===== config.mk =====
export PLATFORM = ihp-sg13g2
export DESIGN_NAME = ped_traffic_ctrl
export DESIGN_NICKNAME = d
export VERILOG_FILES = /design/src/rtl/traffic_pkg.sv /design/src/rtl/tick_prescaler.sv /design/src/rtl/ped_traffic_ctrl.sv
export SDC_FILE = /design/constraint.sdc
export NUM_CORES = 1
export LEC_CHECK = 0
export ABC_CLOCK_PERIOD_IN_PS = 2400
export BUFFER_PORTS_ARGS = -buffer_cell sg13g2_buf_4
export CAP_MARGIN = 15
export CORE_MARGIN = 20
export CORE_UTILIZATION = 41
export CTS_BUF_LIST = sg13g2_buf_8
export CTS_CLUSTER_DIAMETER = 80
export DETAILED_ROUTE_END_ITERATION = 8
export PLACE_DENSITY_LB_ADDON = 0.08
export RECOVER_POWER = 100
export SYNTH_ARGS = -nofsm -noshare
export SYNTH_HDL_FRONTEND = slang
export SYNTH_SLANG_ARGS = --single-unit

===== constraint.sdc =====
create_clock -name clk -period 2.4 [get_ports clk]
set_input_delay 0.24 -clock clk [delete_from_list [all_inputs] [get_ports clk]]
set_output_delay 0.24 -clock clk [all_outputs]
set_load 0.02 [all_outputs]

===== src/rtl/traffic_pkg.sv =====
// Shared encodings for the pedestrian traffic-light controller.
// Contents: the phase/state enum (the value is driven directly on the phase port)
// and the phase port width.
package traffic_pkg;

  localparam int unsigned PHASE_W = 2;

  typedef enum logic [PHASE_W-1:0] {
    PH_RED    = 2'd0,
    PH_GREEN  = 2'd1,
    PH_YELLOW = 2'd2,
    PH_FLASH  = 2'd3
  } phase_t;

endpackage


===== src/rtl/tick_prescaler.sv =====
// Divides clk into one-cycle phase ticks.
// Ports:
//   clk   - system clock
//   reset - synchronous active-high reset, clears the counter
//   clr   - restart the count at a phase boundary
//   tick  - high on the last cycle of each TICK_DIV-cycle period
module tick_prescaler #(
  parameter int unsigned TICK_DIV = 50_000_000
) (
  input  logic clk,
  input  logic reset,
  input  logic clr,
  output logic tick
);

  localparam int unsigned CW = (TICK_DIV > 1) ? $clog2(TICK_DIV) : 1;
  localparam logic [CW-1:0] LAST = CW'(TICK_DIV - 1);

  logic [CW-1:0] cnt;

  // Free-running divider, restarted at every phase entry
  always_ff @(posedge clk) begin
    if (reset || clr) begin
      cnt <= '0;
    end else if (cnt == LAST) begin
      cnt <= '0;
    end else begin
      cnt <= cnt + CW'(1);
    end
  end

  assign tick = (cnt == LAST);

endmodule


===== src/rtl/ped_traffic_ctrl.sv =====
// Single-junction traffic-light controller with latched pedestrian requests,
// early green termination and a fault-driven flashing-yellow mode.
// Ports:
//   clk, reset          - clock, synchronous active-high reset
//   ped_req             - pedestrian button (level or pulse)
//   fault               - level; forces flashing-yellow while high
//   red, yellow, green  - lamp drives
//   walk, dont_walk     - pedestrian signals (complementary)
//   ped_ack             - one-cycle pulse when a request is latched
//   phase               - 0=RED 1=GREEN 2=YELLOW 3=FLASH
//   remaining           - ticks left in phase minus 1 (0 in FLASH)
module ped_traffic_ctrl
  import traffic_pkg::*;
#(
  parameter int unsigned TICK_DIV    = 50_000_000,
  parameter int unsigned CNT_W       = 8,
  parameter int unsigned RED_T       = 10,
  parameter int unsigned GREEN_T     = 8,
  parameter int unsigned YELLOW_T    = 3,
  parameter int unsigned MIN_GREEN_T = 4
) (
  input  logic               clk,
  input  logic               reset,
  input  logic               ped_req,
  input  logic               fault,
  output logic               red,
  output logic               yellow,
  output logic               green,
  output logic               walk,
  output logic               dont_walk,
  output logic               ped_ack,
  output logic [PHASE_W-1:0] phase,
  output logic [CNT_W-1:0]   remaining
);

  localparam logic [CNT_W-1:0] RED_LOAD    = CNT_W'(RED_T - 1);
  localparam logic [CNT_W-1:0] GREEN_LOAD  = CNT_W'(GREEN_T - 1);
  localparam logic [CNT_W-1:0] YELLOW_LOAD = CNT_W'(YELLOW_T - 1);
  // Timer value at or below which MIN_GREEN_T ticks have elapsed (counting the current tick)
  localparam logic [CNT_W:0]   GREEN_CUT   = (CNT_W+1)'(GREEN_T - MIN_GREEN_T);

  phase_t           state, nxt_state;
  logic [CNT_W-1:0] nxt_timer;
  logic             pending, nxt_pending;
  logic             flash, nxt_flash;
  logic             ack_set;
  logic             clr;
  logic             tick;

  tick_prescaler #(.TICK_DIV(TICK_DIV)) u_prescaler (
    .clk   (clk),
    .reset (reset),
    .clr   (clr),
    .tick  (tick)
  );

  // Next-state, timer, pedestrian latch and flash-bit logic
  always_comb begin
    nxt_state   = state;
    nxt_timer   = remaining;
    nxt_pending = pending;
    nxt_flash   = flash;
    ack_set     = 1'b0;
    clr         = 1'b0;
    if (fault) begin
      // Fault overrides everything, including a simultaneous request or expiry
      nxt_state   = PH_FLASH;
      nxt_timer   = '0;
      nxt_pending = 1'b0;
      if (state != PH_FLASH) begin
        clr       = 1'b1;
        nxt_flash = 1'b1;
      end else if (tick) begin
        nxt_flash = ~flash;
      end
    end else begin
      if (ped_req && !pending && (state == PH_GREEN || state == PH_YELLOW)) begin
        nxt_pending = 1'b1;
        ack_set     = 1'b1;
      end
      case (state)
        PH_RED: begin
          if (tick) begin
            if (remaining == '0) begin
              nxt_state = PH_GREEN;
              nxt_timer = GREEN_LOAD;
              clr       = 1'b1;
            end else begin
              nxt_timer = remaining - CNT_W'(1);
            end
          end
        end
        PH_GREEN: begin
          if (tick) begin
            if (remaining == '0 || (pending && {1'b0, remaining} <= GREEN_CUT)) begin
              nxt_state = PH_YELLOW;
              nxt_timer = YELLOW_LOAD;
              clr       = 1'b1;
            end else begin
              nxt_timer = remaining - CNT_W'(1);
            end
          end
        end
        PH_YELLOW: begin
          if (tick) begin
            if (remaining == '0) begin
              // A request latched on this same cycle is served by the RED we enter
              nxt_state   = PH_RED;
              nxt_timer   = RED_LOAD;
              nxt_pending = 1'b0;
              clr         = 1'b1;
            end else begin
              nxt_timer = remaining - CNT_W'(1);
            end
          end
        end
        PH_FLASH: begin
          nxt_state   = PH_RED;
          nxt_timer   = RED_LOAD;
          nxt_pending = 1'b0;
          nxt_flash   = 1'b0;
          clr         = 1'b1;
        end
        default: nxt_state = PH_RED;
      endcase
    end
  end

  // State register with outputs decoded from the next state so they track it without lag
  always_ff @(posedge clk) begin
    if (reset) begin
      state     <= PH_RED;
      remaining <= RED_LOAD;
      pending   <= 1'b0;
      flash     <= 1'b0;
      red       <= 1'b1;
      yellow    <= 1'b0;
      green     <= 1'b0;
      walk      <= 1'b1;
      dont_walk <= 1'b0;
      ped_ack   <= 1'b0;
      phase     <= PH_RED;
    end else begin
      state     <= nxt_state;
      remaining <= nxt_timer;
      pending   <= nxt_pending;
      flash     <= nxt_flash;
      red       <= (nxt_state == PH_RED);
      yellow    <= (nxt_state == PH_YELLOW) || (nxt_state == PH_FLASH && nxt_flash);
      green     <= (nxt_state == PH_GREEN);
      walk      <= (nxt_state == PH_RED);
      dont_walk <= (nxt_state != PH_RED);
      ped_ack   <= ack_set;
      phase     <= nxt_state;
    end
  end

endmodule


# [Yosys cells after proc, flatten, opt, wreduce, memory -nomap -nowiden]
# Index checks and enable logic that the tools add are counted.
[word_totals] regBits=43 latchBits=0 ram_bits=0 mem_bits_ro=0 in_bits=4 out_inout_bits=16 elab_cells=79 mem_count=0
[classes] add_sub_neg=2 multipliers=0 div=0 n_lt_le_gt_ge=1 n_eq_ne=14 shift=0 n_mux=32 n_bitwise=1 reduce_logical=18
[op_table] operator="$mux W8" n=6
[op_table] operator="$pmux W8 S4" n=1
[op_table] operator="$add A26 B1 Y26 const B" n=1
[op_table] operator="$eq A26 B26 Y1 const B" n=1
[op_table] operator="$mux W1" n=14
[op_table] operator="$mux W2" n=7
[op_table] operator="$ne A3 B3 Y1 const B" n=3
[op_table] operator="$eq A2 B2 Y1 const B" n=4
[op_table] operator="$le A8 B3 Y1 const B" n=1
[op_table] operator="$logic_not A8 Y1" n=1
[op_table] operator="$ne A2 B2 Y1 const B" n=4
[op_table] operator="$pmux W2 S4" n=1
[op_table] operator="$sub A8 B1 Y8 const B" n=1
[op_table] operator="$reduce_and A3 Y1" n=2
[op_table] operator="$reduce_or A2 Y1" n=3
[op_table] operator="$eq A2 B1 Y1 const B" n=2
[op_table] operator="$logic_and A1 B1 Y1" n=4
[op_table] operator="$logic_not A2 Y1" n=2
[op_table] operator="$logic_or A1 B1 Y1" n=4
[op_table] operator="$mux W4" n=1
[op_table] operator="$pmux W1 S3" n=1
[op_table] operator="$pmux W1 S2" n=1
[op_table] operator="$reduce_bool A2 Y1" n=1
[op_table] operator="$logic_not A1 Y1" n=1
[op_table] operator="$not A1 Y1" n=1

# [Longest topological paths before layout]
# Gate-level depths: netlist of the first run.
[depth] ltp_word=10 ltp_mapped=8

# [Cells and area by module]
# Synthesis of the first run repeated with hierarchy kept, for this count alone.
[unflattened] hier_cells=252 hier_area_um2=4298.3
[by_module_without_submodules] mod="tick_prescaler" instances=1 cells_per_inst=131 area_per_inst_um2=2424.0 seq_area_each_um2=1273.7
[by_module_without_submodules] mod="ped_traffic_ctrl" instances=1 cells_per_inst=121 area_per_inst_um2=1874.2 seq_area_each_um2=832.8

# [Least setup slack after synthesis of the first run]
# OpenSTA, ideal clock, no wires.
[synth_path] path_type="reg-to-reg" startpoint="register u_prescaler.cnt[0]" endpoint="register remaining[4]" setup_ns=0.117 t_arrival_ns=1.218 required_time_ns=2.283 slack_ns=1.065 path_stages_with_launch=6 path_cell_list="dfrbpq_1 > and4_2 > nand4_1 > nor4_2 > mux2_1 > and2_1"
[synth_between] elab_chain_len=3 elab_cells_between_ends=5 cone_classes="eq/ne: 4; reduce/logical: 1"
[synth_rtl] element="start, declared" line="tick_prescaler.sv:19" text="logic [CW-1:0] cnt;"
[synth_rtl] element="start signal, assigned" line="tick_prescaler.sv:28" text="cnt <= cnt + CW'(1);"
[synth_rtl] element="$eq A26 B26 Y1 *" line="tick_prescaler.sv:32" text="assign tick = (cnt == LAST);"
[synth_rtl] element="$ne A2 B2 Y1 (no line)"
[synth_rtl] element="$reduce_and A3 Y1 (no line) *"
[synth_rtl] element="end signal, assigned" line="ped_traffic_ctrl.sv:145" text="remaining <= nxt_timer;"
[synth_rtl] element="end, declared" line="ped_traffic_ctrl.sv:33" text="output logic [CNT_W-1:0] remaining"
# Every way passes the cells marked *; elsewhere a longest branch is shown, timed or not.
# A chain may end at the register's enable or synchronous reset.

# [Worst setup path after layout of the first run]
# Ends and elaborated chain as after synthesis.

==> results of run 1 <==
[kinds of logic after synthesis]
kind of cell / Yosys count / synth area share
AOI/OAI and AO/OA: 29 / 0.0720
buffers and inverters: 24 / 0.0381
xor gates and xnor gates: 29 / 0.0994
other: 1 / 0.00171
DFF: 43 / 0.498
muxes: 2 / 0.00857
and+or+nand+nor: 130 / 0.282
[critical path, delay by kind of cell, from the launching register on]
family	cells	cell delay, ps
flip-flops	1	230
multiplexers	1	260
AND/OR/NAND/NOR	4	1110
[layout by cell type (no fill, tap or decap), types with 6 or more instances in the layout]
| cell type | count |
|---|---|
| a21oi_1 | 14 |
| and2_1 | 6 |
| buf_1 | 25 |
| buf_8 | 9 |
| dfrbpq_1 | 43 |
| inv_1 | 19 |
| nand2_1 | 19 |
| nand3_1 | 14 |
| nand4_1 | 10 |
| nor2_1 | 39 |
| nor3_1 | 8 |
| nor4_1 | 12 |
| tiehi | 43 |
| xnor2_1 | 17 |
| xor2_1 | 12 |
[power groups by stage]
stage	clock [mW]	sequential (mW)	combinational, mW
global placement	0	1.01	0.0922
finish	0.471	0.997	0.0830
global route	0.515	0.998	0.0935
CTS	0.486	0.998	0.0918
floorplan	0	1.01	0.0557
detailed placement	0	1.01	0.0914
[state kept, by name, summed over array words and instances (netlist names)]
signal and cells:
dont_walk 1, flash 1, ped_ack 1, u_prescaler.cnt 26
walk 1, pending 1, yellow 1, green 1
remaining 8, state 2
[cell type report]
cell class	instances	area [um2]
tie	43	312
multi-input combinational	190	1950
clock inverter	5	27.2
fill	609	5060
sequential	43	2110
inverter	14	76.2
clock buffer	9	212
timing repair buffer	27	210
[how the worst max path moves through the flow]
stage                             startpoint                       endpoint  slack (ps)  depth (start not counted)
6_report       u_prescaler.cnt[0]$_SDFF_PP0_      remaining[4]$_SDFFE_PP0P_         670                          5
5_1_grt        u_prescaler.cnt[0]$_SDFF_PP0_      remaining[4]$_SDFFE_PP0P_         520                          5
4_1_cts        u_prescaler.cnt[0]$_SDFF_PP0_  u_prescaler.cnt[7]$_SDFF_PP0_         740                          7
3_5_place_dp   u_prescaler.cnt[0]$_SDFF_PP0_  u_prescaler.cnt[6]$_SDFF_PP0_         750                          7
3_3_place_gp   u_prescaler.cnt[0]$_SDFF_PP0_  u_prescaler.cnt[7]$_SDFF_PP0_         770                          7
2_1_floorplan  u_prescaler.cnt[0]$_SDFF_PP0_      remaining[4]$_SDFFE_PP0P_        1060                          5
[metal layers]
metal / share of wire / vias to the layer above / GRT usage
Metal5: 0 / - / 0
Metal4: 0.031 / 0 / 0
Metal3: 0.41 / 33 / 0.0696
Metal2: 0.56 / 801 / 0.136
Metal1: - / 1030 / -
[stage by stage]
| stage | setup slack (ps) | std cells | util | area [um2] |
|---|---|---|---|---|
| after CTS | 743 | 331 | 0.505 | 5030 |
| after floorplan | 1060 | 300 | - | 4540 |
| after global routing | 515 | 331 | 0.491 | 4890 |
| after detailed placement | 752 | 317 | 0.481 | 4790 |
| final | 673 | 331 | 0.491 | 4890 |
| after global placement | 774 | 317 | 0.481 | 4790 |
==> results.md, run 1 <==
- Outcome: completed
- Post-cts gate resize count: 0
- Root buffer cell: buf_8
- Highest clock rate: 579 MHz
- Hold depth: 3
- Routed WL per cell: 20.4 um
- DRC viols: 0
- Hold Crit Start: ped_req
- Synthesized area: 4230 um2
- Crit-path cells: and4_1 -> nand4_1 -> nor4_1 -> mux2_1 -> and2_1
- Yosys warns: 1
- Port-buffer cells: 19
- Setup crit start kind: flip-flop
- Final hold slack: 251 ps
- Post-Synthesis Cells: 258
- Rel. slew slack: 0.796
- Setup Skew: 3.47 ps
- Leakage power figure: 330 nW
- Post-synth cell types: 31
- Final hold vios: 0
- Site row count: 26
- #FFs+latches synth: 43
- Via count: 1,864
- Sequential share of the synthesized area: 0.498
- Critical Path RT: 2460 ps
- Crit Path Max Fanout: 6
- Post-CTS Setup Bufs: 0
- Metal2 WL: 3800 um
- Tapcells: 0
- # setup viols final: 0
- IO Pins: 20
- Share of layout cells above drive strength 1: 0.0363
- Worst endpoint data arrival time: 1790 ps
- Clock share of power: 0.304
- Hold_buf cts: 0
- Worst setup EP type: flip-flop
- Clock latency at the later pin of the worst-skew pair: 180 ps
- Hold Path Class: in -> reg
- RR Endpoint: remaining[4]$_SDFFE_PP0P_
- Sequential group share of total power: 0.643
- Max VDD drop: 0.00388 V
- Syn avg cell area: 16.4 um2
- # clock sinks: 43
- H-tree levels: 3
- First-pass GRT wire length: 11,000 um
- 1st-pass router iterations: 4
- Count leader, synth: dfrbpq_1
- Drt initial violations: 95
- Starting Density: 0.425
- Classification of the worst setup path: reg -> reg
- Wire length on Metal3: 2740 um
- Initial antenna violation count: 0
- Total power: 1.55 mW
- Synth Flop Type: dfrbpq_1
- Die Ht: 142 um
- Sw frac: 0.164
- Setup TNS: 0 ps
- Cell Pwr Density: 317 nW/um2
- Pins over their fanout limit: 0
- Max Cap Violations: 0
- Tmin final: 1730 ps
- Longest Clk Path Bufs: 2
- Hold Path End: ped_ack$_SDFF_PP0_
- Area fraction of the dominant cell type after synthesis: 0.498
- Die Area: 20,100 um2
- Chip width: 142 um
- Commonest cells in the synthesized netlist: 43 x dfrbpq_1, 39 x nor2_1, 19 x nand2_1, 17 x xnor2_1
- R2R Setup Slk: 670 ps
- Max incr delay on CP: 500 ps
- Placer Congestion: 0.453
- Vias in the first global route: 1,904
- CTS Buf Count: 9
- Critical-path top delay cell: nor4_1
- Int Pwr: 1.30 mW
- Core Area: 9950 um2
- R2r startpoint: u_prescaler.cnt[0]$_SDFF_PP0_
- Worst slew pin tran: 512 ps
- Clock Pin Slew Worst Setup and Hold Paths: 30 ps
- Metal4 routed wirelength: 210 um
- Largest net degree at the start of global routing: 9
- Unrepaired setup endpoints after global routing: false
- Vias/cell: 5.63
- Post-Route WL: 6740 um
- Max Slew Vio Count: 0
- Dominant cells by area after synthesis: dfrbpq_1 50%, nor2_1 6.7%, xnor2_1 5.8%, xor2_1 4.1%, nand2_1 3.3%
- CTS tree: built
- Nets: 332
- Switching power of the nets: 0.255 mW
- Cell taking the most area after synthesis: dfrbpq_1
- Post-route ant nets: 0
- Inserted Diodes: 0
- GRT Total Usage: 0.0493
- Layout area overhead: 15.5%
- Tcrit/Tclk final: 0.720
- GR Overflow Total: 0
- Logic pwr share: 0.053
- Worst R2R Path Depth: 5
- Hpwl dp: 5160 um
Power figures use the tool's default switching activity.
==> run 2: changes to the inputs <==
--- a/config.mk
+++ b/config.mk
@@ -5,7 +5,7 @@
 export SDC_FILE = /design/constraint.sdc
 export NUM_CORES = 1
 export LEC_CHECK = 0
-export ABC_CLOCK_PERIOD_IN_PS = 2400
+export ABC_CLOCK_PERIOD_IN_PS = 1530
 export BUFFER_PORTS_ARGS = -buffer_cell sg13g2_buf_4
 export CAP_MARGIN = 15
 export CORE_MARGIN = 20
==> constraint.sdc (replaced) <==
create_clock -name clk -period 1.53 [get_ports clk]
set_input_delay 0.153 -clock clk [delete_from_list [all_inputs] [get_ports clk]]
set_output_delay 0.153 -clock clk [all_outputs]
set_load 0.02 [all_outputs]
==> run 2 against run 1 <==
  * Die area unchanged
  * Power grew 57%
  * First-iteration DRC count is 31% higher
  * Clock skew is essentially flat
  * Routed wire length grew 2.9%
  * Final cell count up 4.2%
  * Global-route usage grew 0.17 points
  * Hold slack worse by 87 ps
  * Register-to-register slack lost 550 ps
  * Clock power rose by 56%
  * Critical path type unchanged
  * Largest power group unchanged
==> results.md, run 2 (synthesis results as in run 1) <==
- Layout area overhead: 18.5%
- Hpwl dp: 5400 um (+4.7%)
- Root buffer cell: buf_8
- Max Slew Vio Count: 0 (unchanged)
- PnR worst setup slack: 121 ps (-552 ps)
- Tmin final: 1410 ps (-318 ps)
- # setup viols final: 0 (unchanged)
- IO Pins: 20 (unchanged)
- Die Area: 20,100 um2 (unchanged)
- Worst setup EP type: flip-flop
- GRT Total Usage: 0.0510 (+0.00169)
- # clock sinks: 43 (unchanged)
- Setup crit start kind: flip-flop
- Hold Path Class: in -> reg
- 1st-pass router iterations: 4 (unchanged)
- Die Ht: 142 um (unchanged)
- Classification of the worst setup path: reg -> reg
- Vias/cell: 5.57 (-1.0%)
- Placer Congestion: 0.453 (unchanged)
- Clock share of power: 0.302 (-0.002)
- Largest net degree at the start of global routing: 9 (unchanged)
- Commonest cells after routing, fill and taps aside: 43 x dfrbpq_1, 43 x tiehi, 39 x nor2_1
- Rel. slew slack: 0.870 (+0.0745)
- Logic pwr share: 0.057 (+0.004)
- Outcome: completed
- Clock latency at the later pin of the worst-skew pair: 170 ps (about the same)
- Cell Area, Placed: 4880 um2 (+1.9%)
- Sw frac: 0.164 (+0.000261)
- Clock Pin Slew Worst Setup and Hold Paths: 30 ps (about the same)
- Cell Pwr Density: 486 nW/um2 (+53%)
- Worst slew pin tran: 325 ps (-187 ps)
- Tcrit/Tclk final: 0.921 (+0.202)
- Leakage power figure: 318 nW (-3.6%)
- First-pass GRT wire length: 11,400 um (+3.7%)
- Crit Path Max Fanout: 6 (unchanged)
- Layout fillers: 618 (+1.5%)
- Pins over their fanout limit: 0 (unchanged)
- Biggest register: u_prescaler.cnt
- GR Overflow Total: 0 (unchanged)
- Max Cap Violations: 0 (unchanged)
- Setup Skew: 3.86 ps (+0.390 ps)
- Post-Route WL: 6930 um (+2.9%)
- Port-buffer cells: 19 (unchanged)
- DP Cell Count: 329 (+3.8%)
- Post-route cell area: 5020 um2 (+2.6%)
- Initial antenna violation count: 0 (unchanged)
- Sequential group share of total power: 0.640 (-0.003)
- Tapcells: 0 (unchanged)
- Switching power of the nets: 0.401 mW (+57%)
- Unrepaired setup endpoints after global routing: true
- Nets: 346 (+4.2%)
- DRC viols: 0 (unchanged)
- Inserted Diodes: 0 (unchanged)
- Chip width: 142 um (unchanged)
- Final hold vios: 0 (unchanged)
- Starting Density: 0.425 (unchanged)
- Longest Clk Path Bufs: 2 (unchanged)
- Drt initial violations: 124 (+31%)
- CTS tree: built
- Critical Path RT: 1590 ps (-870 ps)
- Final non-filler cell total: 345 (+4.2%)
- Worst endpoint data arrival time: 1460 ps (-330 ps)
- Post-route ant nets: 0 (unchanged)
- H-tree levels: 3 (unchanged)
- Vias in the first global route: 1,882 (-1.2%)
- Max VDD drop: 0.00410 V (+5.8%)
- CTS Buf Count: 9 (unchanged)
- Worst slack at placement: 86.0 ps (-666 ps)
- Int Pwr: 2.04 mW (+57%)
- Highest clock rate: 710 MHz (+23%)
- Site row count: 26 (unchanged)
- Largest regs: u_prescaler.cnt (26), remaining (8), state (2)
- Via count: 1,923 (+3.2%)
- Share of layout cells above drive strength 1: 0.0522 (+0.0159)
- Max FFs per register: 26 (unchanged)
- Routed WL per cell: 20.1 um (-1.3%)
- Core Area: 9950 um2 (unchanged)
==> run 2: changes by cell type in the layout (fill, tap and decap cells not counted), sizes merged <==
cell	change
buf	+14
==> run 2: final timing paths <==
check	from	to	cells after the start	slack [ps]
worst max register to register	u_prescaler.cnt[9]$_SDFF_PP0_	green$_SDFF_PP0_	5	120
worst min-delay path	ped_req	ped_ack$_SDFF_PP0_	3	160
worst min register to register	remaining[7]$_SDFFE_PP0P_	remaining[7]$_SDFFE_PP0P_	2	290
worst max-delay path	u_prescaler.cnt[9]$_SDFF_PP0_	green$_SDFF_PP0_	5	120
==> run 2: final cells by class <==
type	instances	area, um2	area share
repair buffers	41	325	0.0647
tie cells	43	312	0.0622
inverters	14	76.2	0.0152
clock inverters	5	27.2	0.00542
flip-flops and latches	43	2110	0.420
clock buffers	9	212	0.0423
multi-input cells	190	1960	0.390
==> run 2: stage by stage <==
step                setup TNS [ps]  hold slack (ps)  total power [mW]  utilization
detailed placement               0              289              1.73        0.490
global route                 -8.71              179              2.53        0.504
finish                           0              164              2.44        0.504
CTS                              0              160              2.48        0.514
floorplan                        0              206              1.67            -
global placement                 0              285              1.73        0.490
==> run 2: worst max-delay path: stages, from the launching register on <==
cell      delay, ps
dfrbpq_1        220
nor4_1          170
nand3_1         260
nor4_1          330
or2_1           170
and4_1          150
==> run 2: timing repair <==
item                                   4_1_cts  5_1_grt
setup buffers                                0        2
endpoints found under the hold margin        0        0
setup endpoints to repair                    0        6
hold buffers                                 0        0
gates resized for setup                      0        1
==> run 2: metal layers <==
metal / wire [um] / GRT usage / vias up
Metal3: 2730 / 0.0696 / 42
Metal1: - / - / 1059
Metal2: 3980 / 0.144 / 822
Metal5: 0 / 0 / -
Metal4: 231 / 0 / 0
==> run 2: power groups by stage <==
stage,Combinational (mW),Clock (mW),Sequential (mW)
after CTS,0.151,0.762,1.56
final,0.140,0.737,1.56
after detailed placement,0.150,0,1.58
after floorplan,0.0873,0,1.58
after global routing,0.157,0.811,1.56
after global placement,0.152,0,1.58
==> run 3: changes to the inputs <==
--- a/config.mk
+++ b/config.mk
@@ -5,6 +5,7 @@
 export SDC_FILE = /design/constraint.sdc
 export NUM_CORES = 1
 export LEC_CHECK = 0
+export ABC_AREA = 1
 export ABC_CLOCK_PERIOD_IN_PS = 1530
 export BUFFER_PORTS_ARGS = -buffer_cell sg13g2_buf_4
 export CAP_MARGIN = 15
==> run 3 against run 2 <==
  * The run now ends with negative setup slack unresolved
  * Synthesized area fell by 7.7%
  * Fmax fell by 11%
  * Clock skew rose by 0.52 ps
  * Sequential share of layout area fell by 1.2 points
  * First-iteration DRC count fell by 22%
  * Via count rose by 1.5%
  * Critical path depth rose by 5
  * Combinational power rose by 4%
  * Hold slack got worse by 33 ps
  * Global-route usage fell by 0.053 points
  * Worst setup slack got worse by 180 ps
==> results.md, run 3 <==
- Outcome: finished with violations
- Failing checks: negative setup slack
- Highest clock rate: 630 MHz (-11%)
- Metal4 routed wirelength: 78 um (-66%)
- Tmin final: 1590 ps (+177 ps)
- Biggest register: u_prescaler.cnt
- Worst setup EP type: flip-flop
- R2r startpoint: u_prescaler.cnt[1]$_SDFF_PP0_
- Worst endpoint data arrival time: 1630 ps (+170 ps)
- Tcrit/Tclk final: 1.04 (+0.116)
- Routed WL per cell: 17.1 um (-15%)
- H-tree levels: 3 (unchanged)
- Crit-path leading delay family: simple AND/OR/NAND/NOR gates
- Unrepaired setup endpoints after global routing: true
- Share of layout cells above drive strength 1: 0.159 (+0.107)
- Vias/cell: 4.94 (-11%)
- Commonest cells after routing, fill and taps aside: 63 x buf_1, 48 x inv_1, 43 x tiehi
- Setup TNS: -204 ps (-204 ps)
- Leakage power figure: 263 nW (-17%)
- Classification of the worst setup path: reg -> reg
- Critical-path top delay cell: dfrbpq_2
- Max Slew Vio Count: 0 (unchanged)
- Synth Flop Type: dfrbpq_1
- Final hold vios: 0 (unchanged)
- Pins over their fanout limit: 0 (unchanged)
- Rel. slew slack: 0.924 (+0.0535)
- Layout fillers: 561 (-9.2%)
- PnR worst setup slack: -56.6 ps (-177 ps)
- Max incr delay on CP: 190 ps (-140 ps)
- Clock latency at the later pin of the worst-skew pair: 170 ps (about the same)
- Chip width: 138 um (-2.8%)
- Synthesized area: 3910 um2 (-7.7%)
- Cell taking the most area after synthesis: dfrbpq_1
- Setup Skew: 4.39 ps (+0.524 ps)
- Metal2 WL: 3670 um (-7.6%)
- CTS tree: built
- Die Area: 18,900 um2 (-5.6%)
- Critical Path RT: 1580 ps (about the same)
- Inserted Diodes: 0 (unchanged)
- Layout area overhead: 32.7%
- Core Area: 9210 um2 (-7.5%)
- Hold Path Class: in -> reg
- Via count: 1,952 (+1.5%)
- Total power: 2.44 mW (+0.19%)
- Wire length on Metal3: 3000 um (+10%)
- Worst Path Buf+Inv: 0 (unchanged)
- Setup crit start kind: flip-flop
- RR Endpoint: u_prescaler.cnt[23]$_SDFF_PP0_
- Post-synth cell types: 23 (-26%)
- Placer Congestion: 0.496 (+9.5%)
- CTS Buf Count: 9 (unchanged)
- Most used cell, CP: nor3_2
- R2R Setup Slk: -60 ps (-180 ps)
- Critical Path Start: u_prescaler.cnt[1]$_SDFF_PP0_
- Dominant cells by area after synthesis: dfrbpq_1 54%, nor2_1 7.8%, inv_1 6.5%, nand2_1 6.3%, nor3_1 6.0%
- Crit-path cells: nand2_2 -> nor3_2 -> nand4_1 -> nor3_2 -> nand4_1 -> nor3_2 -> nand3_1 -> nor2_2 -> nand3_1 -> a21oi_1
- DRC viols: 0 (unchanged)
- 1st-pass router iterations: 4 (unchanged)
- Max VDD drop: 0.00575 V (+40%)
- Area fraction of the dominant cell type after synthesis: 0.539 (+0.0416)
- Starting Density: 0.424 (-0.00103)
- Site row count: 25 (-3.8%)
- # clock sinks: 43 (unchanged)
- Drt initial violations: 97 (-22%)
- Max Cap Violations: 0 (unchanged)
- Worst R2R Path Depth: 10 (+5)
- Root buffer cell: buf_8
- Cell Area, Placed: 4770 um2 (-2.2%)
- Post-Route WL: 6760 um (-2.6%)
- Vias in the first global route: 1,967 (+4.5%)
- Final non-filler cell total: 395 (+14%)
- Crit path depth: 10 (+5)
- Largest net degree at the start of global routing: 9 (unchanged)
- GRT Total Usage: 0.0504 (-0.000532)
- Longest Clk Path Bufs: 2 (unchanged)
- DP Cell Count: 359 (+9.1%)
- Commonest cells in the synthesized netlist: 47 x inv_1, 43 x dfrbpq_1, 42 x nor2_1, 34 x nand2_1, 26 x nor3_1
- Crit Path Max Fanout: 5 (-1)
- Worst slew pin tran: 191 ps (-134 ps)
- Initial antenna violation count: 0 (unchanged)
- Yosys warns: 1 (unchanged)
- Hpwl dp: 4950 um (-8.4%)
- Die Ht: 138 um (-2.8%)
- First-pass GRT wire length: 11,200 um (-1.8%)
- Clock Pin Slew Worst Setup and Hold Paths: 30 ps (about the same)
- Port-buffer cells: 19 (unchanged)
- #FFs+latches synth: 43 (unchanged)
- Max FFs per register: 26 (unchanged)
- Largest regs: u_prescaler.cnt (26), remaining (8), state (2)
- Post-route cell area: 5180 um2 (+3.3%)
- Syn avg cell area: 14.6 um2 (-11%)
- Tapcells: 0 (unchanged)
- Post-route ant nets: 0 (unchanged)
- Commonest non-fill, non-tap cell in the layout: buf_1
- Final hold slack: 131 ps (-33.2 ps)
- # setup viols final: 5 (+5)
- Post-Synthesis Cells: 268 (+3.9%)
- Count leader, synth: inv_1
- CP endpoint: u_prescaler.cnt[23]$_SDFF_PP0_
- Cell Pwr Density: 471 nW/um2 (-3.0%)
- IO Pins: 20 (unchanged)
- GR Overflow Total: 0 (unchanged)
- Sequential share of the synthesized area: 0.539 (+0.0416)
- Nets: 394 (+14%)
-- run 3: cell type report --
type	instances	area, um2	area share
clock inverter	7	38.1	0.00735
multi-input combinational	173	1630	0.314
inverter	48	278	0.0536
timing repair buffer	72	599	0.116
clock buffer	9	212	0.0410
tie	43	312	0.0602
sequential	43	2120	0.408
-- run 3: how the worst min path moves through the flow --
| stage | cells after the start | end | from |
|---|---|---|---|
| 2_1_floorplan | 1 | flash$_SDFF_PP0_ | reset |
| 3_3_place_gp | 1 | u_prescaler.cnt[0]$_SDFF_PP0_ | u_prescaler.cnt[0]$_SDFF_PP0_ |
| 3_5_place_dp | 1 | u_prescaler.cnt[0]$_SDFF_PP0_ | u_prescaler.cnt[0]$_SDFF_PP0_ |
| 4_1_cts | 2 | flash$_SDFF_PP0_ | reset |
| 5_1_grt | 2 | flash$_SDFF_PP0_ | reset |
| 6_report | 2 | flash$_SDFF_PP0_ | reset |
-- run 3: where the power goes --
group	internal [mW]	switching [mW]	total (mW)
clock	0.446	0.296	0.742
combinational	0.0518	0.0927	0.145
sequential	1.55	0.00981	1.56
total	2.04	0.398	2.44
-- run 3: cell families (layout without fill, tap and decap cells) --
| family | count (synthesis) | count (layout) | synth area share |
|---|---|---|---|
| and+or+nand+nor | 146 | 146 | 0.320 |
| DFF | 43 | 43 | 0.539 |
| AOI/OAI and AO/OA | 27 | 27 | 0.0655 |
| other | 1 | 43 | 0.00186 |
| buffers and inverters | 51 | 136 | 0.0739 |
-- run 3: metrics by stage --
step                setup slack (ps)   util
floorplan                      -74.3      -
global placement                9.51  0.518
detailed placement             -32.9  0.518
CTS                            -28.6  0.557
global route                    -221  0.563
finish                         -56.6  0.563
-- run 3: metal layers --
metal,vias up,track usage,share of wire
Metal1,1114,-,-
Metal2,828,0.123,0.54
Metal3,10,0.0834,0.44
Metal4,0,0,0.012
Metal5,-,0,0
-- run 3: what timing repair did --
| action | CTS | global route |
|---|---|---|
| setup endpoints to repair | 12 | 38 |
| resized for setup | 4 | 29 |
| setup buffers | 13 | 9 |
| pin swaps | 7 | 14 |
| hold buffers | 0 | 0 |
